--- config.mk ---
export PLATFORM = asap7
export DESIGN_NAME = hazard_ctrl
export DESIGN_NICKNAME = d
export VERILOG_FILES = /design/src/rtl/hazard_ctrl.sv
export SDC_FILE = /design/constraint.sdc
export NUM_CORES = 1
export LEC_CHECK = 0
export BUFFER_PORTS_ARGS = -buffer_cell BUFx2_ASAP7_75t_R
export CAP_MARGIN = 20
export CORE_ASPECT_RATIO = 1.75
export CORE_UTILIZATION = 55
export CORNER = TC
export CTS_BUF_LIST = BUFx4_ASAP7_75t_R BUFx8_ASAP7_75t_R
export DETAILED_ROUTE_END_ITERATION = 10
export PLACE_DENSITY = 0.83
export SYNTH_ARGS = -nofsm -noshare
export SYNTH_HDL_FRONTEND = slang
export SYNTH_SLANG_ARGS = --single-unit
--- constraint.sdc ---
# times in ps, capacitances in fF
create_clock -name clk -period 440 [get_ports clk]
set_clock_uncertainty 5 [all_clocks]
set_input_delay 44 -clock clk [delete_from_list [all_inputs] [get_ports clk]]
set_output_delay 44 -clock clk [all_outputs]
set_load 5 [all_outputs]
--- src/rtl/hazard_ctrl.sv ---
// Pipeline hazard controller for a 5-stage core: load-use stalls, taken-branch
// flushes and multi-cycle mult/div occupancy of EX, plus a saturating stall counter.
module hazard_ctrl #(
  parameter int unsigned MDU_LAT = 4
) (
  input  logic        clk,
  input  logic        rst,
  input  logic        id_valid,
  input  logic [5:0]  id_opcode,
  input  logic [4:0]  id_rs,
  input  logic [4:0]  id_rt,
  input  logic        id_mdu,
  input  logic        ex_mem_read,
  input  logic [4:0]  ex_rt,
  input  logic        ex_branch_taken,
  output logic        pc_write,
  output logic        if_id_write,
  output logic        if_id_flush,
  output logic        id_ex_bubble,
  output logic        busy_state,
  output logic [15:0] stall_count
);

  localparam int unsigned CNT_W  = 4;
  localparam int unsigned STAT_W = 16;

  localparam logic [5:0] OP_RTYPE = 6'b000000;
  localparam logic [5:0] OP_J     = 6'b000010;
  localparam logic [5:0] OP_JAL   = 6'b000011;
  localparam logic [5:0] OP_BEQ   = 6'b000100;
  localparam logic [5:0] OP_BNE   = 6'b000101;
  localparam logic [5:0] OP_LUI   = 6'b001111;
  localparam logic [5:0] OP_SW    = 6'b101011;

  typedef enum logic {RUN, MDU_BUSY} state_t;

  state_t              state_q, state_d;
  logic [CNT_W-1:0]    mdu_cnt_q, mdu_cnt_d;
  logic [STAT_W-1:0]   stall_q;
  logic                rs_used, rt_used, load_use;

  // Source-register usage decode and load-use detection
  always_comb begin
    rs_used  = !(id_opcode == OP_J || id_opcode == OP_JAL || id_opcode == OP_LUI);
    rt_used  = (id_opcode == OP_RTYPE) || (id_opcode == OP_SW) ||
               (id_opcode == OP_BEQ)   || (id_opcode == OP_BNE);
    load_use = id_valid && ex_mem_read && (ex_rt != 5'd0) &&
               ((rs_used && (ex_rt == id_rs)) || (rt_used && (ex_rt == id_rt)));
  end

  // Next-state and pipeline control; flush has priority over all stalls
  always_comb begin
    state_d      = state_q;
    mdu_cnt_d    = mdu_cnt_q;
    pc_write     = 1'b1;
    if_id_write  = 1'b1;
    if_id_flush  = 1'b0;
    id_ex_bubble = 1'b0;
    if (rst) begin
      pc_write     = 1'b0;
      if_id_write  = 1'b0;
      if_id_flush  = 1'b1;
      id_ex_bubble = 1'b1;
    end else begin
      unique case (state_q)
        RUN: begin
          if (ex_branch_taken) begin
            if_id_write  = 1'b0;
            if_id_flush  = 1'b1;
            id_ex_bubble = 1'b1;
          end else if (load_use) begin
            pc_write     = 1'b0;
            if_id_write  = 1'b0;
            id_ex_bubble = 1'b1;
          end else if (id_valid && id_mdu) begin
            mdu_cnt_d = CNT_W'(MDU_LAT - 1);
            state_d   = MDU_BUSY;
          end
        end
        MDU_BUSY: begin
          if (ex_branch_taken) begin
            if_id_write  = 1'b0;
            if_id_flush  = 1'b1;
            id_ex_bubble = 1'b1;
            mdu_cnt_d    = '0;
            state_d      = RUN;
          end else begin
            pc_write     = 1'b0;
            if_id_write  = 1'b0;
            id_ex_bubble = 1'b1;
            mdu_cnt_d    = mdu_cnt_q - CNT_W'(1);
            // A zero count here can only be stale; never stay busy on it
            if (mdu_cnt_q <= CNT_W'(1)) state_d = RUN;
          end
        end
        default: state_d = RUN;
      endcase
    end
  end

  // State, MDU counter and saturating stall statistic
  always_ff @(posedge clk) begin
    if (rst) begin
      state_q   <= RUN;
      mdu_cnt_q <= '0;
      stall_q   <= '0;
    end else begin
      state_q   <= state_d;
      mdu_cnt_q <= mdu_cnt_d;
      if (!pc_write && (stall_q != {STAT_W{1'b1}}))
        stall_q <= stall_q + STAT_W'(1);
    end
  end

  assign busy_state  = (state_q == MDU_BUSY);
  assign stall_count = stall_q;

endmodule

* After elaboration in Yosys (flattened, before gate mapping)
Index checks and enable logic that the tools add are counted.
Word-level totals: register bits 21
Cells by class: add/subtract/negate cells 2, $lt $le $gt $ge 1, equal/unequal tests 12, multiplexer cells 24, bitwise logic cells 1, reductions and logical operators 18
Operators with widths (number):
- $add 16x1->16 const B | 1
- $mux 4 | 4
- $ne 16x16->1 const B | 1
- $mux 1 | 15
- $eq 6x2->1 const B | 2
- $eq 6x3->1 const B | 2
- $eq 5x5->1 | 2
- $pmux 1 s2 | 4
- $pmux 4 s2 | 1
- $logic_and 1x1->1 | 7
- $eq 6x4->1 const B | 1
- $eq 6x6->1 const B | 1
- $logic_not 6->1 | 1
- $logic_or 1x1->1 | 6
- $ne 2x2->1 const B | 3
- $reduce_bool 5->1 | 1
- $le 4x1->1 const B | 1
- $sub 4x1->4 const B | 1
- $reduce_and 3->1 | 1
- $logic_not 1->1 | 2
- $not 1->1 | 1

* Depth between registers and ports, before layout
Gate-level depths: netlist of run 1.
word-level depth 13, gate-level depth with buffers 8, depth with buffers taken out 6

* Worst setup path after synthesis of run 1
No wires, ideal clock.
path kind register to register, start register stall_q[0] (netlist: stall_count[0]), end register stall_q[7] (netlist: stall_count[7]), setup time 20.2 ps, arrival time 298.0 ps, required time 414.8 ps, slack 116.7 ps, stages on the path, launching flop included 8, path buffers 1, clock period less this slack 323.3 ps, path through DFFHQNx1 > OR5x1 > OR4x1 > NOR2x1 > OR2x2 > BUFx4f > OR3x1 > AND3x2
Between the ends: cells in the longest elaborated chain, start to end 2, elaborated cells between the ends (all ways) 3, those cells by class add/sub: 1; eq/ne: 1; reduce/logical: 1
RTL lines:
- start, declared | RTL line 39 | logic [STAT_W-1:0] stall_q;
- start signal, assigned | RTL line 111 | stall_q <= stall_q + STAT_W'(1);
- parallel branches: the longest is 2 deep, another holds $add 16x1->16
Several ways; the timed one is not identified. A chain may end at the register's enable or synchronous reset.

* Worst setup path in the final report of run 1
start register stall_q[0] (netlist: stall_count[0]), end register stall_q[6] (netlist: stall_count[6])
The elaborated chain is that of the path after synthesis.

==> results by group, run 1 <==
Die
  • Initial core utilization: between 50% and 60%
  • Die ar.: 73.7 um^2
  • DIE HEIGHT: 10.6 um
  • Core region area: approximately 41 um^2
  • # rows: 31
  • I/O Pins: 48
  • Die Wd: 6.93 um

Timing
  • Max Fclk: 2780 MHz
  • Worst-margin pin slew: approximately 140 ps
  • Final hold vios: 0
  • Final Cycle Share: 81.7%
  • Final setup fails: 0
  • Minimum clock period: 360 ps
  • Worst slew margin: 56.3%
  • Unrepaired setup endpoints after global routing: false
  • Final Max Tran Viols: 0
  • Setup TNS: 0 ps

Critical path
  • Setup crit start kind: register
  • Critical path class: reg2reg
  • Crit. End Element: register
  • Slowest CP cell: DFFHQNx1
  • CP max stage delay: 71 ps
  • CP cell instances: OR5x1 > OR4x1 > NOR2x1 > NOR2x1 > AND5x1 > OA21x2
  • Crit path max fanout: 14
  • Crit path DAT: 405 ps
  • Req. time, crit path: 486 ps
  • Top cell by count, worst path: NOR2x1

Pwr
  • Power per cell area: 4010 nW/um^2
  • Switch Pwr: 31.0 uW
  • Combinational power share: 21.1%
  • Max IR drop VDD: 0.00220 V
  • Switching Share: 27.6%
  • Clock share of power: a little over a quarter
  • Total chip power: 112 uW
  • Share of power burned in registers: between 50% and 60%
  • P_leak: 23.8 nW
  • Int Power: 81.2 uW

Final layout
  • Most frequent cells in the layout: BUFx2, INVx1, DFFHQNx1
  • # fillers: 229
  • Util after Layout: just under 70%
  • Nets: 253
  • Share of cells above drive strength 1: 46.2%
  • Commonest non-fill, non-tap cell in the layout: BUFx2
  • Post-Layout Cell Count: 287
  • Diodes inserted: 0
  • Layout Area Growth over Synthesis: 19.5%

Logic synthesis
  • Synth top area cells: DFFHQNx1, AO31x2, XOR2x2, OR3x1, INVx1
  • Register area share after synthesis: approximately a quarter
  • Mapped Nets: 210
  • Post-synth top area cell: DFFHQNx1
  • Cells after synthesis: 183
  • Avg Cell Area, Syn: 0.128 um^2
  • Share of the synthesized area in the top cell type: roughly a quarter
  • Synth Register Bits: 21
  • Number of library cell types mapped by synthesis: 34
  • YS warnings: 1
  • Mapped cell area: 23.4 um^2

Clock tree
  • Post CTS Setup Buffer Count: 0
  • H-tree Lvls: 1
  • CTS tree: done
  • CTS clk-pin slew, worst paths: 24 ps
  • CTS buffer count: 3
  • CTS Buffer Depth: 2
  • Clock sink count: 21
  • Clock latency on the worst-skew pair: 53 ps
  • Cts repair resizes: 0
  • Root buf cell: BUFx4
  • # hold bufs at CTS: 0

GRT
  • Vias in the first global route: between 1500 and 2000
  • GRT Residual Overflow: 0
  • Busiest layer in global routing: M3
  • Global Route M4 Usage: 4.28%
  • Grt M3 use: roughly 17%
  • GR Util M2: 13.7%
  • First-pass GRT wire length: 757 um
  • GRT Util Overall: under 10%
  • Largest net degree at the start of global routing: 20

Drt
  • WL/cell: 1.51 um
  • Initial DRC count: 28
  • Final wirelength: 434 um
  • First-pass DRT Iterations: 4
  • DRT antenna net count: 0
  • Vias per Instance: 5.99
  • DR DRC count: 0
  • Vias: between 1500 and 2000

Placed design
  • GP Congestion: 0.558
  • # port buffers: 47
  • Post-DP HPWL: 366 um
  • Dpl cells: 283

Outcome
  • Status: completed

Job
  • Max-Cap Viols: 0

Min path
  • Hold Path Class: in2reg
## layout make-up
| type | count | area (um^2) | share of cell area [%] |
|---|---|---|---|
| sequential | 21 | 6.12 | 21.9 |
| tap | 62 | 1.81 | 6.47 |
| multi-input combinational | 122 | 14.9 | 53.2 |
| clock buffer | 3 | 0.306 | 1.09 |
| inverter | 31 | 1.36 | 4.85 |
| timing repair buffer | 47 | 3.43 | 12.3 |
| clock inverter | 1 | 0.0583 | 0.209 |
## power by group through the flow
| stage | sequential [mW] | clock (mW) | combinational, mW |
|---|---|---|---|
| floorplan | 0.0604 | 0 | 0.0178 |
| global placement | 0.0605 | 0 | 0.0234 |
| detailed placement | 0.0605 | 0 | 0.0236 |
| CTS | 0.0580 | 0.0310 | 0.0237 |
| global route | 0.0581 | 0.0325 | 0.0247 |
| finish | 0.0580 | 0.0305 | 0.0236 |
## critical path, delay by kind of cell (launching register included)
kind,cells,cell delay [ps]
AOI/OAI and AO/OA,1,23
DFF,1,71
and+or+nand+nor,5,257
## cell families (layout without fill, tap and decap cells)
logic type,after synthesis,in the layout,synth area share [%]
buffers and inverters,40,82,10.2
flip-flops,21,21,26.2
AO/OA/AOI/OAI,39,39,25.5
XOR/XNOR,11,11,7.60
AND/OR/NAND/NOR,72,72,30.5
## registers in the layout, summed over array words and instances (netlist names)
name         count
stall_count     16
mdu_cnt_q        4
busy_state       1
## final timing paths
check | from | end | slack [ps] | cells after the start
worst max-delay path | stall_count[0] | stall_count[6] | 80 | 6
worst min-delay path | rst | busy_state | 4 | 2
worst max register to register | stall_count[0] | stall_count[6] | 80 | 6
worst min register to register | stall_count[15] | stall_count[15] | 58 | 1
## cell usage after synthesis (all sizes together)
cell / instances
DFFHQN: 21
AND5: 1
OR3: 16
OA211: 5
INV: 31
AO21: 6
OR2: 8
AO32: 1
AOI211: 1
OA21: 5
AOI21: 5
OR5: 4
AO211: 1
XOR2: 10
OR4: 8
AND4: 2
AO31: 11
NAND3: 2
NOR2: 8
OAI21: 2
BUF: 9
NAND2: 3
OA31: 2
NOR3: 2
AND3: 17
AND2: 1
XNOR2: 1
## routing by layer
| metal | share of wire [%] | up-vias | routed length [um] |
|---|---|---|---|
| M7 | 0 | - | 0 |
| M6 | 0 | 0 | 0 |
| M5 | 3.2 | 0 | 14 |
| M4 | 11 | 16 | 49 |
| M3 | 52 | 92 | 225 |
| M2 | 33 | 888 | 144 |
| M1 | - | 723 | - |
## per-stage QoR
step | area [um^2] | worst slack [ps] | hold slack (ps)
after floorplan | 23.4 | 117 | 52.8
after global placement | 27.6 | 87.0 | 58.6
after detailed placement | 27.6 | 83.6 | 57.8
after CTS | 28.0 | 80.0 | 3.19
after global routing | 28.0 | 67.7 | 3.55
final | 28.0 | 80.4 | 3.66
No activity file was read; power rests on OpenSTA's default activity.
==> run 2, diff against run 1 <==
ABC_AREA = 1   (was unset)
CORE_UTILIZATION = 57   (was 55)
PLACE_DENSITY = 0.84   (was 0.83)
clock period = 345 ps   (was 440 ps; I/O delays follow)
==> results by group, run 2 <==
Die
  • I/O Pins: 48 (unchanged)
  • # rows: 33 (+6.5%)
  • Core region area: 46.7 um^2 (+15%)
  • DIE HEIGHT: 11.2 um (+5.7%)
  • Die Wd: 7.28 um (+5.0%)
  • Initial core utilization: 59.5% (+2.0 points)
  • Die ar.: 81.8 um^2 (+11%)

Timing
  • Final setup fails: 0 (unchanged)
  • Max Fclk: 3170 MHz (+14%)
  • Final Cycle Share: 91.4% (+9.6 points)
  • Unrepaired setup endpoints after global routing: false
  • Setup TNS: 0 ps (unchanged)
  • Worst slew margin: 72.2% (+16 points)
  • Final Worst Setup Slack: 29.8 ps (-50.6 ps)
  • Worst-margin pin slew: 89.0 ps (-50.6 ps)
  • Final hold vios: 0 (unchanged)
  • Final Max Tran Viols: 0 (unchanged)
  • Minimum clock period: 315 ps (-44.4 ps)

Drt
  • DRT antenna net count: 0 (unchanged)
  • Final wirelength: 448 um (+3.2%)
  • DR DRC count: 0 (unchanged)
  • First-pass DRT Iterations: 4 (unchanged)
  • M4 Wirelength: 42 um (-14%)
  • DR WL M3: 256 um (+14%)
  • WL/cell: 1.36 um (-10%)
  • Top Metal Used: M5
  • Initial DRC count: 6 (-79%)
  • Vias: 1802 (+4.8%)
  • Vias per Instance: 5.48 (-8.6%)
  • Wl on M2: 133 um (-7.6%)

Clock tree
  • CTS Buffer Depth: 2 (unchanged)
  • CTS clk-pin slew, worst paths: 25 ps (about the same)
  • H-tree Lvls: 1 (unchanged)
  • Clock latency on the worst-skew pair: 54 ps (about the same)
  • CTS tree: done
  • Root buf cell: BUFx4
  • Post CTS Setup Buffer Count: 0 (unchanged)
  • # hold bufs at CTS: 0 (unchanged)
  • CTS buffer count: 3 (unchanged)
  • Clock sink count: 21 (unchanged)
  • Cts repair resizes: 0 (unchanged)

Outcome
  • Status: completed

Logic synthesis
  • Mapped cell area: 27.8 um^2 (+19%)
  • Ys async rst share: 0% (unchanged)
  • Top_reg_cell synth: DFFHQNx1
  • Cells after synthesis: 215 (+17%)
  • Most frequent cell after synthesis: INVx1
  • Share of the synthesized area in the top cell type: 22.0% (-4.1 points)
  • Post-synth top cells: INVx1, NOR2x1, DFFHQNx1, AOI21x1, NOR2x2
  • YS warnings: 1 (unchanged)
  • Post-synth top area cell: DFFHQNx1
  • Avg Cell Area, Syn: 0.129 um^2 (+1.1%)
  • Mapped Nets: 242 (+15%)
  • Number of library cell types mapped by synthesis: 25 (-26%)
  • Synth Register Bits: 21 (unchanged)
  • Register area share after synthesis: 22.0% (-4.1 points)
  • Synth top area cells: DFFHQNx1, AO31x2, NOR2x1, NOR2x2, AOI21x1

Final layout
  • Util after Layout: 71.2% (+2.5 points)
  • Share of cells above drive strength 1: 45.6% (-0.59 points)
  • Diodes inserted: 0 (unchanged)
  • Post-Layout Cell Count: 329 (+15%)
  • Max FFs per register: 16 (unchanged)
  • Commonest non-fill, non-tap cell in the layout: BUFx2
  • Most frequent cells in the layout: BUFx2, INVx1, NOR2x1
  • Layout Area Growth over Synthesis: 19.6% (about the same)
  • Nets: 291 (+15%)

Pwr
  • Max IR drop VDD: 0.00400 V (+82%)
  • Total chip power: 172 uW (+53%)
  • Int Power: 116 uW (+42%)
  • Switch Pwr: 56.6 uW (+83%)
  • P_leak: 25.7 nW (+7.8%)
  • Clock share of power: 23.6% (-3.6 points)
  • Share of power burned in registers: 44.8% (-6.9 points)
  • Combinational power share: 31.6% (+10 points)
  • Power per cell area: 5180 nW/um^2 (+29%)
  • Switching Share: 32.9% (+5.3 points)

Critical path
  • Crit path max fanout: 14 (unchanged)
  • Crit. End Element: register
  • Critical path class: reg2reg
  • Reg2reg setup slack: 30 ps (-51 ps)
  • FF-to-FF End: stall_count[6]
  • Worst R2R Path Depth: 9 (+3)
  • Setup crit start kind: register
  • Crit. Startpoint: stall_count[1]
  • CP endpoint: stall_count[6]
  • RR Startpoint: stall_count[1]
  • Req. time, crit path: 390 ps (-96 ps)
  • Crit path DAT: 360 ps (-45 ps)

GRT
  • GRT Util Overall: 7.34% (-0.38 points)
  • Vias in the first global route: 1940 (+12%)
  • First-pass GRT wire length: 775 um (+2.4%)
  • Largest net degree at the start of global routing: 22 (+10%)
  • GRT Residual Overflow: 0 (unchanged)

Job
  • Max-Cap Viols: 0 (unchanged)

Placed design
  • Dpl cells: 325 (+15%)
  • Post-DP HPWL: 389 um (+6.3%)
  • Setup WS pre-CTS: 33.5 ps (-50.1 ps)
  • GP Congestion: 0.542 (-2.7%)
  • # port buffers: 47 (unchanged)

Min path
  • Hold Path Class: in2reg
-- run 2: changes by cell type after synthesis, moves of 5 or more --
cell	before	now
NOR2x1	8	27
NOR2x2	0	16
AOI21x1	5	20
NAND2x1	3	15
OR3x1	16	4
AND3x2	9	0
OR2x2	8	0
OR4x1	8	0
XNOR2x2	1	9
AND2x2	1	6
OA211x2	5	0
-- run 2: layout make-up --
type / instances / area [um^2]
clock inverter: 1 / 0.0583
tap: 66 / 1.92
sequential: 21 / 6.12
clock buffer: 3 / 0.306
multi-input combinational: 149 / 19.2
fill: 249 / 13.4
inverter: 39 / 1.82
timing repair buffer: 50 / 3.81
-- run 2: stage by stage --
| step | area [um^2] | hold slack (ps) |
|---|---|---|
| after global routing | 33.2 | 2.72 |
| after global placement | 32.9 | 62.4 |
| after CTS | 33.2 | 3.59 |
| after floorplan | 27.8 | 42.6 |
| final | 33.2 | 3.88 |
| after detailed placement | 32.9 | 63.6 |
-- run 2: critical path: stages (launching register included) --
cell and delay, ps:
DFFHQNx1 71, NOR2x2 25, NAND3x2 22, NOR2x2 18, AND2x4 29, NAND3x2 20
NOR2x2 21, NAND2x2 47, AO31x2 39, NOR2x2 11
-- run 2: worst min-delay path by stage --
stage	depth (start not counted)	slack (ps)	start	end
CTS	3	4	ex_branch_taken	mdu_cnt_q[1]
detailed placement	3	64	stall_count[13]	stall_count[13]
global placement	3	62	stall_count[13]	stall_count[13]
global route	3	3	ex_branch_taken	mdu_cnt_q[1]
finish	3	4	ex_branch_taken	mdu_cnt_q[1]
floorplan	2	43	ex_branch_taken	mdu_cnt_q[1]
-- run 2: power by group through the flow --
| stage | Sequential (mW) | Combinational [mW] | Clock [mW] |
|---|---|---|---|
| 6_report | 0.0771 | 0.0545 | 0.0406 |
| 5_1_grt | 0.0773 | 0.0567 | 0.0432 |
| 3_5_place_dp | 0.0801 | 0.0547 | 0 |
| 3_3_place_gp | 0.0800 | 0.0543 | 0 |
| 2_1_floorplan | 0.0796 | 0.0425 | 0 |
| 4_1_cts | 0.0771 | 0.0549 | 0.0407 |
-- run 2: routing by layer --
metal / vias to the layer above / track usage, %
M1: 774 / -
M7: - / 0
M6: 0 / 0
M2: 936 / 11.4
M5: 0 / 2.34
M3: 77 / 17.8
M4: 15 / 3.52
-- run 2: cells by family after synthesis --
family | after synthesis | share of synthesized area, %
AO/OA/AOI/OAI | 48 | 25.7
XOR/XNOR | 18 | 10.4
buffers and inverters | 45 | 8.92
flip-flops | 21 | 22.0
AND/OR/NAND/NOR | 83 | 33.0
==> run 3, diff against run 2 <==
REMOVE_ABC_BUFFERS = 1   (was unset)
==> results by group, run 3 (same netlist as run 2, synthesis figures left out) <==
Critical path
  • Crit path max-delay family: simple AND/OR/NAND/NOR gates
  • Buf/Inv on CP: 0 (unchanged)
  • Setup crit start kind: register
  • RR Startpoint: stall_count[0]
  • Critical path class: reg2reg
  • Crit. End Element: register
  • Slowest CP cell: DFFHQNx1
  • CP max stage delay: 69 ps (-2 ps)
  • Crit path max fanout: 14 (unchanged)
  • Reg2reg setup slack: 33 ps (+3 ps)
  • Worst R2R Path Depth: 9 (unchanged)
  • Top cell by count, worst path: NOR2x2
  • FF-to-FF End: stall_count[7]
  • CP cell instances: NOR2x2 > NAND3x2 > NOR2x2 > AND2x4 > NAND3x2 > NOR2x2 > NAND2x2 > AO31x2 > NOR2x2
  • Req. time, crit path: 391 ps (about the same)
  • Crit path DAT: 358 ps (-2 ps)

Final layout
  • Max FFs per register: 16 (unchanged)
  • Diodes inserted: 0 (unchanged)
  • Most frequent cells in the layout: BUFx2, INVx1, NOR2x1
  • Commonest non-fill, non-tap cell in the layout: BUFx2
  • Layout Area Growth over Synthesis: 19.7%
  • Share of cells above drive strength 1: 45.6% (unchanged)
  • Nets: 291 (unchanged)

GRT
  • GRT Util Overall: 7.33% (about the same)
  • Largest net degree at the start of global routing: 22 (unchanged)
  • First-pass GRT wire length: 768 um (-0.90%)
  • GRT Residual Overflow: 0 (unchanged)
  • Vias in the first global route: 1903 (-1.9%)

Pwr
  • Power per cell area: 5280 nW/um^2 (+2.0%)
  • Switching Share: 31.8% (-1.1 points)
  • Share of power burned in registers: 43.9% (-0.9 points)
  • Max IR drop VDD: 0.00288 V (-28%)
  • Clock share of power: 25.1% (+1.5 points)
  • Switch Pwr: 55.9 uW (-1.2%)
  • Total chip power: 176 uW (+2.1%)
  • P_leak: 25.7 nW (+0.27%)
  • Combinational power share: 31.0% (-0.6 points)
  • Int Power: 120 uW (+3.8%)

Die
  • Core region area: 46.7 um^2 (unchanged)
  • I/O Pins: 48 (unchanged)
  • Initial core utilization: 59.5% (unchanged)
  • # rows: 33 (unchanged)
  • Die ar.: 81.8 um^2 (unchanged)
  • DIE HEIGHT: 11.2 um (unchanged)
  • Die Wd: 7.28 um (unchanged)

Timing
  • Setup TNS: 0 ps (unchanged)
  • Max Fclk: 3200 MHz (+0.90%)
  • Final Max Tran Viols: 0 (unchanged)
  • Unrepaired setup endpoints after global routing: false
  • Minimum clock period: 312 ps (-2.80 ps)
  • Final setup fails: 0 (unchanged)
  • Final hold vios: 0 (unchanged)
  • Worst slew margin: 72.8% (+0.58 points)
  • Worst-margin pin slew: 87.2 ps (-1.86 ps)
  • Final Cycle Share: 90.6% (-0.81 points)

Drt
  • DR WL M3: 259 um (+1.2%)
  • DRT antenna net count: 0 (unchanged)
  • First-pass DRT Iterations: 2 (-2)
  • Initial DRC count: 31 (+25)
  • Vias: 1794 (-0.44%)
  • Vias per Instance: 5.45 (-0.44%)
  • Wl on M2: 135 um (+1.5%)
  • DR DRC count: 0 (unchanged)
  • WL/cell: 1.38 um (+1.1%)
  • Final wirelength: 453 um (+1.1%)
  • M4 Wirelength: 41 um (-2.4%)

Min path
  • Hold Crit Depth: 3 (unchanged)
  • Hold Crit Endpoint: mdu_cnt_q[1]
  • Hold path startpoint: ex_branch_taken
  • Hold Path Class: in2reg

Clock tree
  • CTS clk-pin slew, worst paths: 24 ps (about the same)
  • # hold bufs at CTS: 0 (unchanged)
  • CTS Buffer Depth: 2 (unchanged)
  • Cts repair resizes: 0 (unchanged)
  • CTS tree: done
  • CTS buffer count: 3 (unchanged)
  • H-tree Lvls: 1 (unchanged)
  • Clock latency on the worst-skew pair: 53 ps (about the same)
  • Clock sink count: 21 (unchanged)
  • Post CTS Setup Buffer Count: 0 (unchanged)
  • Root buf cell: BUFx4

Placed design
  • Post-DP HPWL: 400 um (+2.9%)
  • # port buffers: 47 (unchanged)
  • GP Congestion: 0.529 (-2.4%)

Outcome
  • Status: completed

Job
  • Max-Cap Viols: 0 (unchanged)
[run 3: worst max path at each step]
stage	start	endpoint	slack, ps	depth (start not counted)
detailed placement	stall_count[0]	stall_count[6]	36	9
floorplan	stall_count[0]	stall_count[0]	11	9
finish	stall_count[0]	stall_count[7]	33	9
CTS	stall_count[0]	stall_count[7]	32	9
global placement	stall_count[0]	stall_count[6]	40	9
global route	stall_count[0]	stall_count[7]	21	9
[run 3: final cells by class]
| cell class | count | area [um^2] |
|---|---|---|
| fill | 281 | 13.4 |
| inverter | 39 | 1.82 |
| timing repair buffer | 50 | 3.81 |
| sequential | 21 | 6.12 |
| multi-input combinational | 149 | 19.2 |
| tap | 66 | 1.92 |
| clock buffer | 4 | 0.408 |
[run 3: metal layers]
metal	vias to the layer above	share of wire, %	GRT usage (%)
M1	774	-	-
M2	930	30	11.2
M3	74	57	17.9
M4	16	9.1	3.10
M5	0	3.8	2.80
M6	0	0	0
M7	-	0	0
[run 3: worst min-delay path, stage by stage]
cell and delay, ps:
BUFx2 17, OR3x1 18, AOI21x1 9
[run 3: power groups by stage]
stage	Combinational [mW]	Clock [mW]	Sequential, mW
after floorplan	0.0400	0	0.0798
after global placement	0.0543	0	0.0801
after detailed placement	0.0550	0	0.0801
after CTS	0.0550	0.0442	0.0772
after global routing	0.0567	0.0465	0.0773
final	0.0545	0.0441	0.0771
[run 3: through the flow]
| stage | instances | hold WS (ps) | worst slack, ps | instance area (um^2) | utilization (%) |
|---|---|---|---|---|---|
| after floorplan | 209 | 24.2 | 11.2 | 27.1 | - |
| after global placement | 325 | 62.5 | 40.5 | 32.9 | 70.4 |
| after detailed placement | 325 | 63.8 | 35.7 | 32.9 | 70.4 |
| after CTS | 329 | 6.03 | 31.8 | 33.3 | 71.3 |
| after global routing | 329 | 5.18 | 20.8 | 33.3 | 71.3 |
| final | 329 | 5.56 | 32.6 | 33.3 | 71.3 |
